===== config.mk =====
export PLATFORM = asap7
export DESIGN_NAME = mx_rcvr_frame_ctrl
export DESIGN_NICKNAME = d
export VERILOG_FILES = /design/src/rtl/mx_rcvr_frame_ctrl.sv
export SDC_FILE = /design/constraint.sdc
export NUM_CORES = 1
export LEC_CHECK = 0
export BUFFER_PORTS_ARGS = -buffer_cell BUFx4_ASAP7_75t_R
export CORE_AREA = 1 1 30.4 30.6
export CORNER = TC
export CTS_CLUSTER_DIAMETER = 30
export CTS_CLUSTER_SIZE = 40
export DETAILED_ROUTE_END_ITERATION = 12
export DIE_AREA = 0 0 31.4 31.6
export GPL_TIMING_DRIVEN = 0
export PLACE_DENSITY = 0.65
export SYNTH_ARGS = -nofsm -noshare
export SYNTH_HDL_FRONTEND = slang
export SYNTH_SLANG_ARGS = --single-unit
export TNS_END_PERCENT = 1

===== constraint.sdc =====
# times in ps, capacitances in fF
create_clock -name clk -period 420 [get_ports clk]
set_input_delay 42 -clock clk [delete_from_list [all_inputs] [get_ports clk]]
set_output_delay 42 -clock clk [all_outputs]
set_load 10 [all_outputs]

===== src/rtl/mx_rcvr_frame_ctrl.sv =====
// Frame controller behind the Manchester receiver: address filter,
// commit/rollback byte buffer and first-word-fall-through host read port.
module mx_rcvr_frame_ctrl #(
    parameter logic [7:0] MAC_ADDR   = 8'h40,
    parameter logic [7:0] BCAST_ADDR = 8'h2A,
    parameter int         DEPTH      = 64
) (
    input  logic       clk,
    input  logic       rst,
    input  logic       cardet,
    input  logic [7:0] rx_data,
    input  logic       rx_write,
    input  logic       rx_error,
    input  logic       rrd,
    output logic [7:0] rdata,
    output logic       rrdy,
    output logic       frame_ok,
    output logic       frame_drop,
    output logic [7:0] drop_cnt
);

    localparam int AW = $clog2(DEPTH);
    localparam logic [AW:0] FULL_LVL = (AW+1)'(DEPTH);
    localparam logic [AW:0] RUNT_LVL = (AW+1)'(2);
    localparam logic [AW:0] ONE      = (AW+1)'(1);

    typedef enum logic [1:0] {
        IDLE,
        BODY,
        DRAIN
    } state_t;

    state_t      state_q, state_d;
    logic [AW:0] wr_q, wr_d;
    logic [AW:0] cm_q, cm_d;
    logic [AW:0] rd_q, rd_d;
    logic [7:0]  cnt_q, cnt_d;
    logic        ok_q, ok_d;
    logic        drop_q, drop_d;
    logic        we;
    logic        full;
    logic        addr_hit;
    logic [AW:0] used;
    logic [AW:0] len;
    logic [7:0]  mem_q [DEPTH];

    assign used     = wr_q - rd_q;
    assign len      = wr_q - cm_q;
    assign full     = (used == FULL_LVL);
    assign addr_hit = (rx_data == MAC_ADDR) || (rx_data == BCAST_ADDR);

    assign rrdy       = (rd_q != cm_q);
    assign rdata      = rrdy ? mem_q[rd_q[AW-1:0]] : 8'h00;
    assign frame_ok   = ok_q;
    assign frame_drop = drop_q;
    assign drop_cnt   = cnt_q;

    always_comb begin
        state_d = state_q;
        wr_d    = wr_q;
        cm_d    = cm_q;
        ok_d    = 1'b0;
        drop_d  = 1'b0;
        we      = 1'b0;
        unique case (state_q)
            IDLE: begin
                // a full buffer cannot take even the address byte
                if (rx_write && addr_hit && full) begin
                    drop_d  = 1'b1;
                    state_d = DRAIN;
                end else if (rx_write && addr_hit) begin
                    we      = 1'b1;
                    wr_d    = wr_q + ONE;
                    state_d = BODY;
                end else if (rx_write) begin
                    state_d = DRAIN;
                end
            end
            BODY: begin
                if (rx_error || (rx_write && full)) begin
                    wr_d    = cm_q;
                    drop_d  = 1'b1;
                    state_d = DRAIN;
                end else if (!cardet) begin
                    if (len < RUNT_LVL) begin
                        wr_d   = cm_q;
                        drop_d = 1'b1;
                    end else begin
                        cm_d = wr_q;
                        ok_d = 1'b1;
                    end
                    state_d = IDLE;
                end else if (rx_write) begin
                    we   = 1'b1;
                    wr_d = wr_q + ONE;
                end
            end
            DRAIN: begin
                if (!cardet) state_d = IDLE;
            end
            default: state_d = IDLE;
        endcase
    end

    always_comb begin
        rd_d = rd_q;
        if (rrd && rrdy) rd_d = rd_q + ONE;
        cnt_d = cnt_q;
        if (drop_d && cnt_q != 8'hFF) cnt_d = cnt_q + 8'd1;
    end

    always_ff @(posedge clk or negedge rst) begin
        if (!rst) begin
            state_q <= IDLE;
            wr_q    <= '0;
            cm_q    <= '0;
            rd_q    <= '0;
            cnt_q   <= '0;
            ok_q    <= 1'b0;
            drop_q  <= 1'b0;
        end else begin
            state_q <= state_d;
            wr_q    <= wr_d;
            cm_q    <= cm_d;
            rd_q    <= rd_d;
            cnt_q   <= cnt_d;
            ok_q    <= ok_d;
            drop_q  <= drop_d;
        end
    end

    always_ff @(posedge clk) begin
        if (we) mem_q[wr_q[AW-1:0]] <= rx_data;
    end

endmodule


# ---- After elaboration in Yosys (flattened, before gate mapping)
# Memory sizes are Yosys's and may differ from the RTL's.
# Cells that the tools add are included.
dict set report totals {
  regBits 33
  latch_bits 0
  ram_bits 512
  mem_bits_ro 0
  input_bits 14
  output_inout_bits 19
  wordCells 69
  memories 1
}
# memory words width read_ports rd_ports_with_merged_regs wr line_no
set memory_table {}
lappend memory_table {mem_q 64 8 1 0 1 45} ;# logic [7:0] mem_q [DEPTH];
dict set report classes {
  n_addsub 5
  mul 0
  div 0
  magnitude_cmp 1
  n_eq_ne 11
  n_shift 0
  mux 31
  bitwise_logic 2
  n_reduce_logical 11
}
# op n
set ops {}
lappend ops {{$mux 7} 6}
lappend ops {{$mux 1} 15}
lappend ops {{$add 7x1->7 const B} 2}
lappend ops {{$pmux 7 s2} 1}
lappend ops {{$sub 7x7->7} 2}
lappend ops {{$mux 2} 5}
lappend ops {{$add 8x1->8 const B} 1}
lappend ops {{$eq 8x6->1 const B} 1}
lappend ops {{$eq 8x7->1 const B} 1}
lappend ops {{$mux 8} 1}
lappend ops {{$ne 4x4->1 const B} 2}
lappend ops {{$ne 8x8->1 const B} 1}
lappend ops {{$eq 7x7->1 const B} 1}
lappend ops {{$lt 7x2->1 const B} 1}
lappend ops {{$ne 7x7->1} 1}
lappend ops {{$pmux 2 s3} 1}
lappend ops {{$logic_and 1x1->1} 5}
lappend ops {{$ne 2x2->1 const B} 2}
lappend ops {{$pmux 1 s2} 2}
lappend ops {{$reduce_and 4->1} 1}
lappend ops {{$reduce_and 3->1} 1}
lappend ops {{$eq 2x1->1 const B} 1}
lappend ops {{$eq 2x2->1 const B} 1}
lappend ops {{$logic_not 2->1} 1}
lappend ops {{other kinds (3)} 5}

# ---- Longest topological paths before layout
# Gate-level depths: netlist of the first run.
dict set report logic_depth {
  ltp_word 8
  mapped_depth 11
}

# ---- Worst setup path after synthesis of the first run
# OpenSTA, ideal clock, no wires.
dict set report synth_path {
  path_type {reg-to-reg}
  startpoint {register rd_q[3]}
  endpoint {memory mem_q[34][5]}
  arrival_time_ps 389.4
  t_required_ps 401.5
  setup_slack_ps 12.1
  path_stages_with_launch 10
  path_buffers 3
  cell_sequence {DFFASRHQNx1 XOR2x2 OR4x1 OR4x1 AOI22x1 BUFx3 OR3x1 BUFx3 BUFx3 OA21x2}
}
dict set report synth_via {
  elab_chain_len 8
  word_cells_on_any_way 10
  classes_between {1 x add/sub; 1 x eq/ne; 5 x mux; 3 x reduce/logical}
}
# item line_no
set synth_rtl {}
lappend synth_rtl {{start, declared} 36} ;# logic [AW:0] rd_q, rd_d;
lappend synth_rtl {{start signal, assigned} 125} ;# rd_q <= rd_d;
lappend synth_rtl {{$sub 7x7->7 (*)} 47} ;# assign used = wr_q - rd_q;
lappend synth_rtl {{$eq 7x7->1 (*)} 49} ;# assign full = (used == FULL_LVL);
lappend synth_rtl {{$logic_and 1x1->1} 80} ;# if (rx_error || (rx_write && full)) begin
lappend synth_rtl {{$logic_or 1x1->1} 80}
lappend synth_rtl {{$mux 1} 80}
lappend synth_rtl {{$pmux 1 s2 (*)} 65} ;# unique case (state_q)
lappend synth_rtl {{$mux 1 (*)} 133} ;# if (we) mem_q[wr_q[AW-1:0]] <= rx_data;
lappend synth_rtl {{$mux 1 (not written as such) (*)} 133}
lappend synth_rtl {{end, declared} 45}
# Mark *: on every way between the ends. The rest lies on a longest branch, timed or not.

# ---- Worst setup path in the final report of the first run
dict set report layout_path {
  startpoint {register rd_q[0]}
  endpoint {output port rdata[2]}
}
dict set report layout_via {
  elab_chain_len 2
  word_cells_on_any_way 3
  classes_between {1 x eq/ne; 1 x mux; 1 x memory}
}
# item line_no
set layout_rtl {}
lappend layout_rtl {{$mem_v2 64x8 / $ne 7x7->1 (equally long branches)} --}
lappend layout_rtl {{$mux 8 (*)} 53} ;# assign rdata = rrdy ? mem_q[rd_q[AW-1:0]] : 8'h00;
lappend layout_rtl {{end, declared} 15} ;# output logic [7:0] rdata,
# Marks and branches as above.

==> results.md, run 1 <==
* Vias at around 29000
* Pint at around 2.4 mW
* Total global routing overflow at 0
* Worst Clk Skew at roughly 11 ps
* Unrepaired setup endpoints after global routing: true
* Maxcap violations at 0
* Num ports at 33
* CTS H-tree depth at 1
* Flop and latch count out of synthesis at ~550
* Area Overhead vs Synth at 8.75%
* Final hold violations at 0
* First drt pass iteration count at 4
* Failing checks: setup timing
* GPL Wtd Cong at 0.664
* Routed vias/inst at ~8.8
* WP data arrival at 483 ps
* First-pass GRT wire length at ~17000 um
* Net Sw Frac at roughly two fifths
* Design Area, Final at ~420 um2
* P_sw at 1.61 mW
* Max-slew violations at 0
* Routed len/inst at about 3.8 um
* Initial DRC count at approximately 730
* Ant diodes at 0
* Fmax at ~1900 MHz
* Die Area at a little under 0.001 mm2
* Fin worst setup slack at -105 ps
* IO buf count at 32
* Worst Tran Pin Value at 152 ps
* DRT antenna net count at 0
* CP required at 378 ps
* Root Driver: BUFx8
* Drt total wl at ~12000 um
* Combinational power share at a little over two fifths
* Final min period at 525 ps
* Worst-path clk slew at ~29 ps
* Register area share after synthesis at between 40% and 50%
* Layout cell share with drive strength beyond 1 at around 40%
* Cts bufs inserted at 17
* Sequential fraction of design power at between 30% and 40%
* Worst-path maximum fanout at 10
* Sink Count at approximately 550
* Hold Worst Slack at 7.08 ps
* Clock power frac at between 10% and 20%
* Pin count of the biggest net entering global routing at 42
* Vias in the first global route at around 24000
* Syn Inst Count at 2862
* Most common cell after layout, fill and taps aside: DFFHQNx1
* Max transition margin at between 50% and 60%
* Fin nets at a little under 3000
* Fin crit share at 125%
* Tot GR Track Use at between 10% and 20%
* Pre-CTS setup slack at -98.1 ps
* Worst skew pair latency at about 97 ps
* PD cells at about 9600 mW/mm2
* Outcome: finished, violations left
* Hold/Removal Path Class: primary input to async pin
* Die width at around 31 um
* Synth Warn # at 1
* Top_reg_cell synth: DFFHQNx1
* Mapped Area at 385 um2
* Setup crit end kind: output pin
* Final setup viols at approximately 530
* DR DRC count at 0
* Worst vdd ir at ~5.6 mV
* Most frequent cells in the layout: DFFHQNx1, NAND2x1, OA21x2
* Synthesized area per cell at 0.135 um2
* Starting Density at between 40 and 50%
* CP Class: flop to output pin
* Async SR Flop Fraction at ~6.1%
* LEAKAGE at 473 nW
* # rows at around 110
* DP HPWL at slightly below 9000 um
* Number of fill cells at 4253
* Clock tree from TritonCTS: done
* CTS max path bufs at 3
* Placed cell area at between 300 and 400 um2
* Die height at about 32 um
* Total power at between 4 and 5 mW
* Synth cell types at 41
* Core Footprint at 863 um2
* CP startpoint kind: flop
==> final timing paths <==
path,from,cells past startpoint,slack (ps),endpoint
setup / recovery,rd_q[0],11,-105,rdata[2]
hold / removal,rst,3,7,cm_q[4]
setup reg to reg,rd_q[3],10,-76,mem_q[52][6]
hold reg to reg,mem_q[40][0],1,50,mem_q[40][0]
max in group asynchronous,rst,3,380,wr_q[1]
min in group clk,rx_data[6],4,9,mem_q[23][6]
==> Yosys cell counts, drive strengths merged (2+ instances only) <==
cell       count  area share, %
DFFHQN       512             39
NAND2        496             11
OA21         422             11
BUF          289            6.4
AO21         254            5.8
AND2         212            4.8
OR3           94            2.1
OA211         80            2.4
AO22          74            2.5
OAI21         67            2.0
NOR2          61            1.4
INV           51           0.59
OR2           45            1.0
DFFASRHQN     33            3.2
AO221         30            1.1
OR4           27           0.72
AND3          20           0.45
XNOR2         19           0.80
XOR2          15           0.62
NOR3          11           0.80
AOI22          8           0.30
AND4           7           0.19
AOI211         7           0.32
OAI22          7           0.27
AOI21          6           0.18
AND5           5           0.29
OR5            4           0.12
OA33           2          0.076
==> kinds of logic (layout without fill, tap and decap cells) <==
family | Yosys count | after routing | synth area share (%)
other | 1 | 33 | 0.0114
flip-flops | 545 | 545 | 42.0
buffers and inverters | 340 | 408 | 6.99
AO/OA/AOI/OAI | 959 | 959 | 26.3
XOR/XNOR | 34 | 34 | 1.42
AND/OR/NAND/NOR | 983 | 983 | 23.2
==> flip-flops by register name, indices dropped and copies added, names as in the netlist <==
signal,cells
mem_q,512
drop_cnt,8
cm_q,7
rd_q,7
wr_q,7
state_q,2
frame_drop,1
frame_ok,1
==> worst max-delay path: stages (launching register included) <==
cell and delay, ps:
DFFASRHQNx1 63, BUFx6f 26, BUFx12f 24, BUFx6f 22, AND2x4 27, AO21x1 22, AO22x1 30, OR4x1 44
OA211x2 41, NOR2x1 16, AO22x2 29, BUFx6f 25
==> per-stage QoR <==
stage          std cells  setup TNS, ps  utilization (%)
3_3_place_gp        3199         -34685             46.1
3_5_place_dp        3199         -35397             46.1
6_report            3235         -17146             48.5
5_1_grt             3235         -19619             48.5
4_1_cts             3232         -13006             48.3
2_1_floorplan       2894              0                -
==> per-layer routing <==
layer  track usage (%)  vias to the layer above  wire (um)
M7                   0                        -          0
M6              0.0124                        0          4
M5                2.60                        4        354
M4                4.96                      268       1650
M3                30.0                     2370       6010
M2                32.3                    16200       4330
M1                   -                     9826          -
==> final cells by class <==
cell class / instances / area, um2 / share of cell area, %
inverters: 51 / 2.32 / 0.554
repair buffers: 47 / 5.29 / 1.26
multi-input cells: 1976 / 197 / 47.0
well taps: 273 / 7.96 / 1.90
clock inverters: 2 / 0.525 / 0.125
plain buffers: 289 / 37.4 / 8.93
flip-flops and latches: 545 / 162 / 38.6
clock buffers: 19 / 5.16 / 1.23
tie cells: 33 / 1.44 / 0.345
==> timing repair <==
action                     CTS  global route
setup buffers                5             3
hold endpoints to repair    36             0
cloned                       1             0
resized for setup          317            25
setup endpoints to repair  528           530
pin swaps                   20            17
hold buffers                 6             0
==> power by group through the flow <==
stage / logic, mW / registers, mW / clock network, mW
after floorplan: 0.912 / 1.60 / 0
after global placement: 1.43 / 1.61 / 0
after detailed placement: 1.43 / 1.61 / 0
after CTS: 1.62 / 1.54 / 0.755
after global routing: 1.69 / 1.54 / 0.791
final: 1.70 / 1.54 / 0.763
Power figures use the tool's default switching activity.
==> inputs of run 2 (changes only) <==
--- a/config.mk
+++ b/config.mk
@@ -5,7 +5,7 @@
 export SDC_FILE = /design/constraint.sdc
 export NUM_CORES = 1
 export LEC_CHECK = 0
-export BUFFER_PORTS_ARGS = -buffer_cell BUFx4_ASAP7_75t_R
+export BUFFER_PORTS_ARGS = -buffer_cell BUFx2_ASAP7_75t_R
 export CORE_AREA = 1 1 30.4 30.6
 export CORNER = TC
 export CTS_CLUSTER_DIAMETER = 30
==> results.md, run 2 (synthesis results as in run 1) <==
* Worst-path clk slew at 47 ps (was 29 ps)
* First-pass GRT wire length at 16800 um (about the same)
* Cts bufs inserted at 17 (unchanged)
* IO buf count at 32 (unchanged)
* Drt total wl at 12400 um (was 12300 um)
* Clock tree from TritonCTS: done (unchanged)
* Worst path max stage delay at 65 ps (was 63 ps)
* Critical-path cell list: BUFx6f > BUFx6f > BUFx12f > BUFx4f > AND2x2 > AO21x1 > AO221x1 > OA211x2 > NOR2x1 > AO22x1 > BUFx6f (was BUFx6f > BUFx12f > BUFx6f > AND2x4 > AO21x1 > AO22x1 > OR4x1 > OA211x2 > NOR2x1 > AO22x2 > BUFx6f)
* Number of flip-flops in the largest register at 512 (unchanged)
* Sink Count at 545 (unchanged)
* DRT antenna net count at 0 (unchanged)
* Hold path start: cardet
* Final setup viols at 529 (was 528)
* Vias in the first global route at 24500 (was 24100)
* Routed len/inst at 3.82 um (about the same)
* Die Area at 992 um2 (unchanged)
* Die width at 31.4 um (unchanged)
* Tot GR Track Use at 14.4% (about the same)
* Die height at 31.6 um (unchanged)
* CP delay by family, top: buffers and inverters (was compound AO/OA/AOI/OAI gates)
* WHS Path Cells at 4
* # rows at 109 (unchanged)
* CTS H-tree depth at 1 (unchanged)
* Final hold violations at 0 (unchanged)
* Maxcap violations at 0 (unchanged)
* Layout cell share with drive strength beyond 1 at 40.0% (was 40.1%)
* Fin nets at 2973 (was 2974)
* Max transition margin at 54.3% (was 52.4%)
* Worst R2R Start: rd_q[3] (unchanged)
* Root Driver: BUFx8 (unchanged)
* Design Area, Final at 419 um2 (about the same)
* Most frequent cells in the layout: DFFHQNx1, NAND2x1, OA21x2 (unchanged)
* Num ports at 33 (unchanged)
* Buf/Inv on CP at 5 (was 4)
* WHS Endpoint: state_q[1]
* Total power at 3.98 mW (was 4.01 mW)
* CTS max path bufs at 3 (unchanged)
* Worst-path maximum fanout at 10 (unchanged)
* Total global routing overflow at 0 (unchanged)
* Crit path top cell by count: BUFx6f (unchanged)
* Most common cell after layout, fill and taps aside: DFFHQNx1 (unchanged)
* DR DRC count at 0 (unchanged)
* Routed vias/inst at 8.88 (was 8.85)
* DP HPWL at 8670 um (about the same)
* Reg-to-reg slack, setup at -71 ps (was -76 ps)
* Fmax at 1900 MHz (was 1910 MHz)
* GPL Wtd Cong at 0.666 (was 0.664)
* Critical-path top delay cell: DFFASRHQNx1 (unchanged)
* PD cells at 9520 mW/mm2 (was 9570 mW/mm2)
* CP required at 378 ps (about the same)
* DP Cell Count at 3199 (unchanged)
* Fin worst setup slack at -107 ps (was -105 ps)
* Worst Tran Pin Value at 146 ps (was 152 ps)
* Worst Clk Skew at 19.4 ps (was 11.3 ps)
* Placed cell area at 397 um2 (was 398 um2)
* Initial DRC count at 790 (was 727)
* Final min period at 527 ps (was 525 ps)
* Failing checks: setup timing (unchanged)
* Starting Density at 44.6% (unchanged)
* WP data arrival at 485 ps (was 483 ps)
* Outcome: finished, violations left (unchanged)
* R2R Path End: mem_q[44][5] (was mem_q[52][6])
* Worst skew pair latency at 103 ps (was 97 ps)
* Fin crit share at 126% (was 125%)
* Worst vdd ir at 5.44 mV (was 5.55 mV)
* Ant diodes at 0 (unchanged)
* Vias at 28700 (was 28600)
* Setup crit end kind: output pin (unchanged)
* Area Overhead vs Synth at 8.70% (was 8.75%)
* Core Footprint at 863 um2 (unchanged)
* Reg2Reg Depth at 10 (unchanged)
* Pin count of the biggest net entering global routing at 42 (unchanged)
* First drt pass iteration count at 4 (unchanged)
* CP Class: flop to output pin (unchanged)
* Post-route insts no fill at 3233 (was 3235)
* Unrepaired setup endpoints after global routing: true (unchanged)
* LEAKAGE at 474 nW (was 473 nW)
* Hold/Removal Path Class: primary input to flop (was primary input to async pin)
* CP startpoint kind: flop (unchanged)
* Max-slew violations at 0 (unchanged)
-- run 2: cell types whose count changed in the layout (fill, tap and decap cells not counted), sizes merged --
cell,before,now
BUF,355,354
INV,52,51
-- run 2: timing repair --
action / in CTS / in global routing
hold buffers: 7 / 1
setup buffers: 5 / 0
gates cloned: 1 / 0
pin swaps: 16 / 9
setup endpoints to repair: 528 / 530
gates resized for setup: 346 / 7
endpoints found under the hold margin: 36 / 1
-- run 2: worst max-delay path by stage --
stage | cells after the start | slack [ps] | endpoint | startpoint
floorplan | 9 | 12 | mem_q[34][5] | rd_q[3]
global placement | 9 | -97 | mem_q[63][3] | rd_q[3]
detailed placement | 9 | -103 | mem_q[63][3] | rd_q[3]
global route | 11 | -112 | rdata[4] | rd_q[0]
finish | 11 | -107 | rdata[0] | rd_q[0]
CTS | 10 | -96 | rdata[4] | rd_q[0]
-- run 2: worst register-to-register path, stage by stage (launching register included) --
cell	delay, ps
DFFASRHQNx1	100
XOR2x2	43
OR4x1	53
OR4x1	58
AOI22x1	35
BUFx6f	30
BUFx12f	26
NOR3x2	63
BUFx6f	37
NOR2x1	13
AO21x2	17
-- run 2: layout make-up --
class / instances / area [um2]
Inverter: 51 / 2.32
Tie cell: 33 / 1.44
Timing Repair Buffer: 46 / 4.26
Multi-Input combinational cell: 1976 / 197
Tap cell: 273 / 7.96
Clock inverter: 1 / 0.379
Fill cell: 4273 / 444
Buffer: 289 / 38.4
Clock buffer: 19 / 5.16
Sequential cell: 545 / 162
-- run 2: per-stage QoR --
step	TNS (ps)	util (%)	hold WS (ps)	setup slack, ps
after floorplan	0	-	20.8	12.1
after global placement	-35340	46.0	50.2	-97.4
after detailed placement	-37732	46.0	50.7	-103
after CTS	-12856	48.4	1.21	-95.7
after global routing	-20152	48.5	5.98	-112
final	-18209	48.5	2.50	-107
-- run 2: per-layer routing --
metal  global-route usage [%]  up-vias  wire length [um]
M7                          0        -                10
M6                          0        6                 9
M5                       2.89       24               391
M4                       4.97      283              1690
M3                       30.2     2383              5990
M2                       32.0    16200              4270
M1                          -     9822                 -
-- run 2: power breakdown --
group	leakage [nW]	internal, mW	switching (mW)
clock	8.33	0.266	0.487
sequential	114	1.52	0.0179
combinational	352	0.598	1.09
==> inputs of run 3 (changes only) <==
--- a/config.mk
+++ b/config.mk
@@ -5,13 +5,14 @@
 export SDC_FILE = /design/constraint.sdc
 export NUM_CORES = 1
 export LEC_CHECK = 0
+export ABC_AREA = 1
 export BUFFER_PORTS_ARGS = -buffer_cell BUFx2_ASAP7_75t_R
-export CORE_AREA = 1 1 30.4 30.6
+export CORE_AREA = 1 1 35.3 35.5
 export CORNER = TC
 export CTS_CLUSTER_DIAMETER = 30
 export CTS_CLUSTER_SIZE = 40
 export DETAILED_ROUTE_END_ITERATION = 12
-export DIE_AREA = 0 0 31.4 31.6
+export DIE_AREA = 0 0 36.3 36.5
 export GPL_TIMING_DRIVEN = 0
 export PLACE_DENSITY = 0.65
 export SYNTH_ARGS = -nofsm -noshare
==> results.md, run 3 <==
* CP required at 378 ps (about the same)
* WP data arrival at 456 ps (was 485 ps)
* Ant diodes at 0 (unchanged)
* Register area share after synthesis at 30.8% (was 42.0%)
* Failing checks: setup timing (unchanged)
* Final hold violations at 0 (unchanged)
* DRT antenna net count at 0 (unchanged)
* Top_reg_cell synth: DFFHQNx1 (unchanged)
* Design Area, Final at 558 um2 (was 419 um2)
* Cell with the most instances after synthesis: NAND2x1 (was DFFHQNx1)
* Final min period at 498 ps (was 527 ps)
* Max transition margin at 50.4% (was 54.3%)
* Outcome: finished, violations left (unchanged)
* Synth area leaders: DFFHQNx1, NAND3x1, OAI21x1, NAND2x1, AO21x1 (was DFFHQNx1, NAND2x1, OA21x2, AO21x1, AND2x2)
* First-pass GRT wire length at 21300 um (was 16800 um)
* CTS max path bufs at 3 (unchanged)
* IO buf count at 31 (was 32)
* Die height at 36.5 um (was 31.6 um)
* Area Overhead vs Synth at 5.99% (was 8.70%)
* Drt total wl at 15400 um (was 12400 um)
* Number of fill cells at 6141 (was 4273)
* Worst-path maximum fanout at 8 (was 10)
* Worst path max stage delay at 69 ps (was 65 ps)
* Core Footprint at 0.00117 mm2 (was 863 um2)
* Layout cell share with drive strength beyond 1 at 13.6% (was 40.0%)
* CP Class: flop to output pin (unchanged)
* Pin count of the biggest net entering global routing at 42 (unchanged)
* CP startpoint kind: flop (unchanged)
* Routed len/inst at 3.34 um (was 3.82 um)
* Vias in the first global route at 31900 (was 24500)
* Setup crit end kind: output pin (unchanged)
* LEAKAGE at 520 nW (was 474 nW)
* Synth top area share at 28.4% (was 38.8%)
* Area occupied by multi-input gates at 302 um2 (was 197 um2)
* Initial DRC count at 643 (was 790)
* FF+latch area at 162 um2 (unchanged)
* Tot GR Track Use at 13.6% (was 14.4%)
* # rows at 127 (was 109)
* Fin crit share at 119% (was 126%)
* DP HPWL at 11100 um (was 8670 um)
* Maxcap violations at 0 (unchanged)
* Worst-path clk slew at 31 ps (was 47 ps)
* CP delay by family, top: compound AO/OA/AOI/OAI gates (was buffers and inverters)
* Most common cell after layout, fill and taps aside: NAND2x1 (was DFFHQNx1)
* Critical-path cell list: BUFx6f > INVx8 > BUFx12f > BUFx12f > NAND2x1 > AO21x1 > AOI21x1 > OAI21x1 > AOI21x1 > OAI21x1 > AOI21x1 > BUFx6f (was BUFx6f > BUFx6f > BUFx12f > BUFx4f > AND2x2 > AO21x1 > AO221x1 > OA211x2 > NOR2x1 > AO22x1 > BUFx6f)
* Crit path top cell by count: AOI21x1 (was BUFx6f)
* First drt pass iteration count at 4 (unchanged)
* Buf/Inv on CP at 5 (unchanged)
* Syn Inst Count at 4206 (was 2862)
* CTS H-tree depth at 1 (unchanged)
* Critical-path top delay cell: DFFASRHQNx1 (unchanged)
* Hold/Removal Path Class: primary input to flop (unchanged)
* Placed cell area at 539 um2 (was 397 um2)
* Fin worst setup slack at -78.3 ps (was -107 ps)
* WHS Path Cells at 6 (was 4)
* Unrepaired setup endpoints after global routing: true (unchanged)
* Cts bufs inserted at 17 (unchanged)
* Clock tree from TritonCTS: done (unchanged)
* Worst Tran Pin Value at 159 ps (was 146 ps)
* Number of flip-flops in the largest register at 512 (unchanged)
* Fin nets at 4321 (was 2973)
* Post-synth top area cell: DFFHQNx1 (unchanged)
* Starting Density at 44.8% (was 44.6%)
* Worst skew pair latency at 98 ps (was 103 ps)
* Total power at 5.13 mW (was 3.98 mW)
* Max-slew violations at 0 (unchanged)
* Worst Clk Skew at 12.9 ps (was 19.4 ps)
* Die width at 36.3 um (was 31.4 um)
* Die Area at 0.00132 mm2 (was 992 um2)
* Critical path depth in cells at 12 (was 11)
* Flop and latch count out of synthesis at 545 (unchanged)
* Sink Count at 545 (unchanged)
* Routed vias/inst at 8.04 (was 8.88)
* Final setup viols at 472 (was 529)
* Root Driver: BUFx8 (unchanged)
* PD cells at 9210 mW/mm2 (was 9520 mW/mm2)
* Most frequent cells in the layout: NAND2x1, OAI21x1, INVx1 (was DFFHQNx1, NAND2x1, OA21x2)
* Mapped Area at 526 um2 (was 385 um2)
* Async SR Flop Fraction at 6.06% (unchanged)
* Hold Worst Slack at 4.93 ps (was 2.50 ps)
* GPL Wtd Cong at 0.626 (was 0.666)
* Num ports at 33 (unchanged)
* Reg2Reg Depth at 14 (was 10)
* TNS Setup at -6083 ps (was -18209 ps)
* DR DRC count at 0 (unchanged)
* Fin util at 47.5% (was 48.5%)
* Synthesized area per cell at 0.125 um2 (was 0.135 um2)
* Total global routing overflow at 0 (unchanged)
* Synth cell types at 40 (was 41)
* Worst vdd ir at 7.75 mV (was 5.44 mV)
* Synth Warn # at 1 (unchanged)
* Commonest cells in the netlist: NAND2x1, OAI21x1, INVx1 (was DFFHQNx1, NAND2x1, OA21x2)
* Fmax at 2010 MHz (was 1900 MHz)
* Vias at 37200 (was 28700)
run 3: changes by cell type in the layout (fill, tap and decap cells not counted), moves of 43 or more:
cell     change
OA21x2     -403
AO21x1     +155
NAND2x1    +283
NAND3x1    +510
OR3x1       -93
BUFx2       +51
INVx1      +510
OAI21x1    +547
OR2x2       -43
AO22x1      -67
AND2x2     -193
OA211x2     -80
AOI21x1    +184
run 3: per-stage QoR:
stage	cells	worst slack, ps
global route	4626	-88.7
detailed placement	4587	-22.7
CTS	4624	-68.5
finish	4626	-78.3
floorplan	4238	50.3
global placement	4587	-21.1
run 3: path summary, 6_finish.rpt:
kind	from	end	slack, ps
worst min register to register	mem_q[63][4]	mem_q[63][4]	53
min in group asynchronous	rst	rd_q[6]	10
worst max-delay path	rd_q[0]	rdata[1]	-78
worst max register to register	rd_q[0]	mem_q[63][6]	-32
worst min-delay path	rx_error	wr_q[0]	5
max in group asynchronous	rst	wr_q[4]	363
run 3: cell type report:
class                           instances  area share (%)
Buffer                                401            8.51
Clock buffer                           19           0.926
Clock inverter                          1          0.0680
Inverter                              571            4.53
Multi-Input combinational cell       2688            54.2
Sequential cell                       545            29.0
Tap cell                              318            1.66
Tie cell                               33           0.259
Timing Repair Buffer                   50           0.863
run 3: repair_timing:
action,CTS,global route
gates cloned,5,1
resized for setup,292,27
pin swaps,38,27
endpoints found under the hold margin,40,0
hold buffers,8,0
setup endpoints to repair,29,501
setup buffers,4,1
run 3: power by group:
part | internal, mW | switching [mW]
Clock | 0.266 | 0.505
Combinational | 0.890 | 1.89
Sequential | 1.56 | 0.0222
run 3: kinds of logic (layout without fill, tap and decap cells):
logic type                after synthesis  in the layout  synth area share (%)
buffers and inverters                 972           1042                  11.9
xor gates and xnor gates               34             34                  1.05
other                                   1             33               0.00832
DFF                                   545            545                  30.8
AOI/OAI and AO/OA                    1229           1229                  25.0
and+or+nand+nor                      1425           1425                  31.2
run 3: per-layer routing:
layer  global-route usage (%)  routed length (um)
M2                       32.2                5910
M6                     0.0893                  17
M5                       1.80                 287
M3                       27.6                7530
M4                       4.23                1700
M7                          0                   0
run 3: worst register-to-register path, stage delays in order, from the launching register on:
cell         delay, ps
DFFASRHQNx1         69
BUFx6f              31
INVx8               20
BUFx3               26
NAND2x1             12
NAND2x1             14
NOR2x1              13
NAND2x1             15
NOR2x1              15
AOI21x1             39
NAND3x2             33
AOI21x1             69
BUFx6f              51
NAND2x1             17
OAI21x1             10
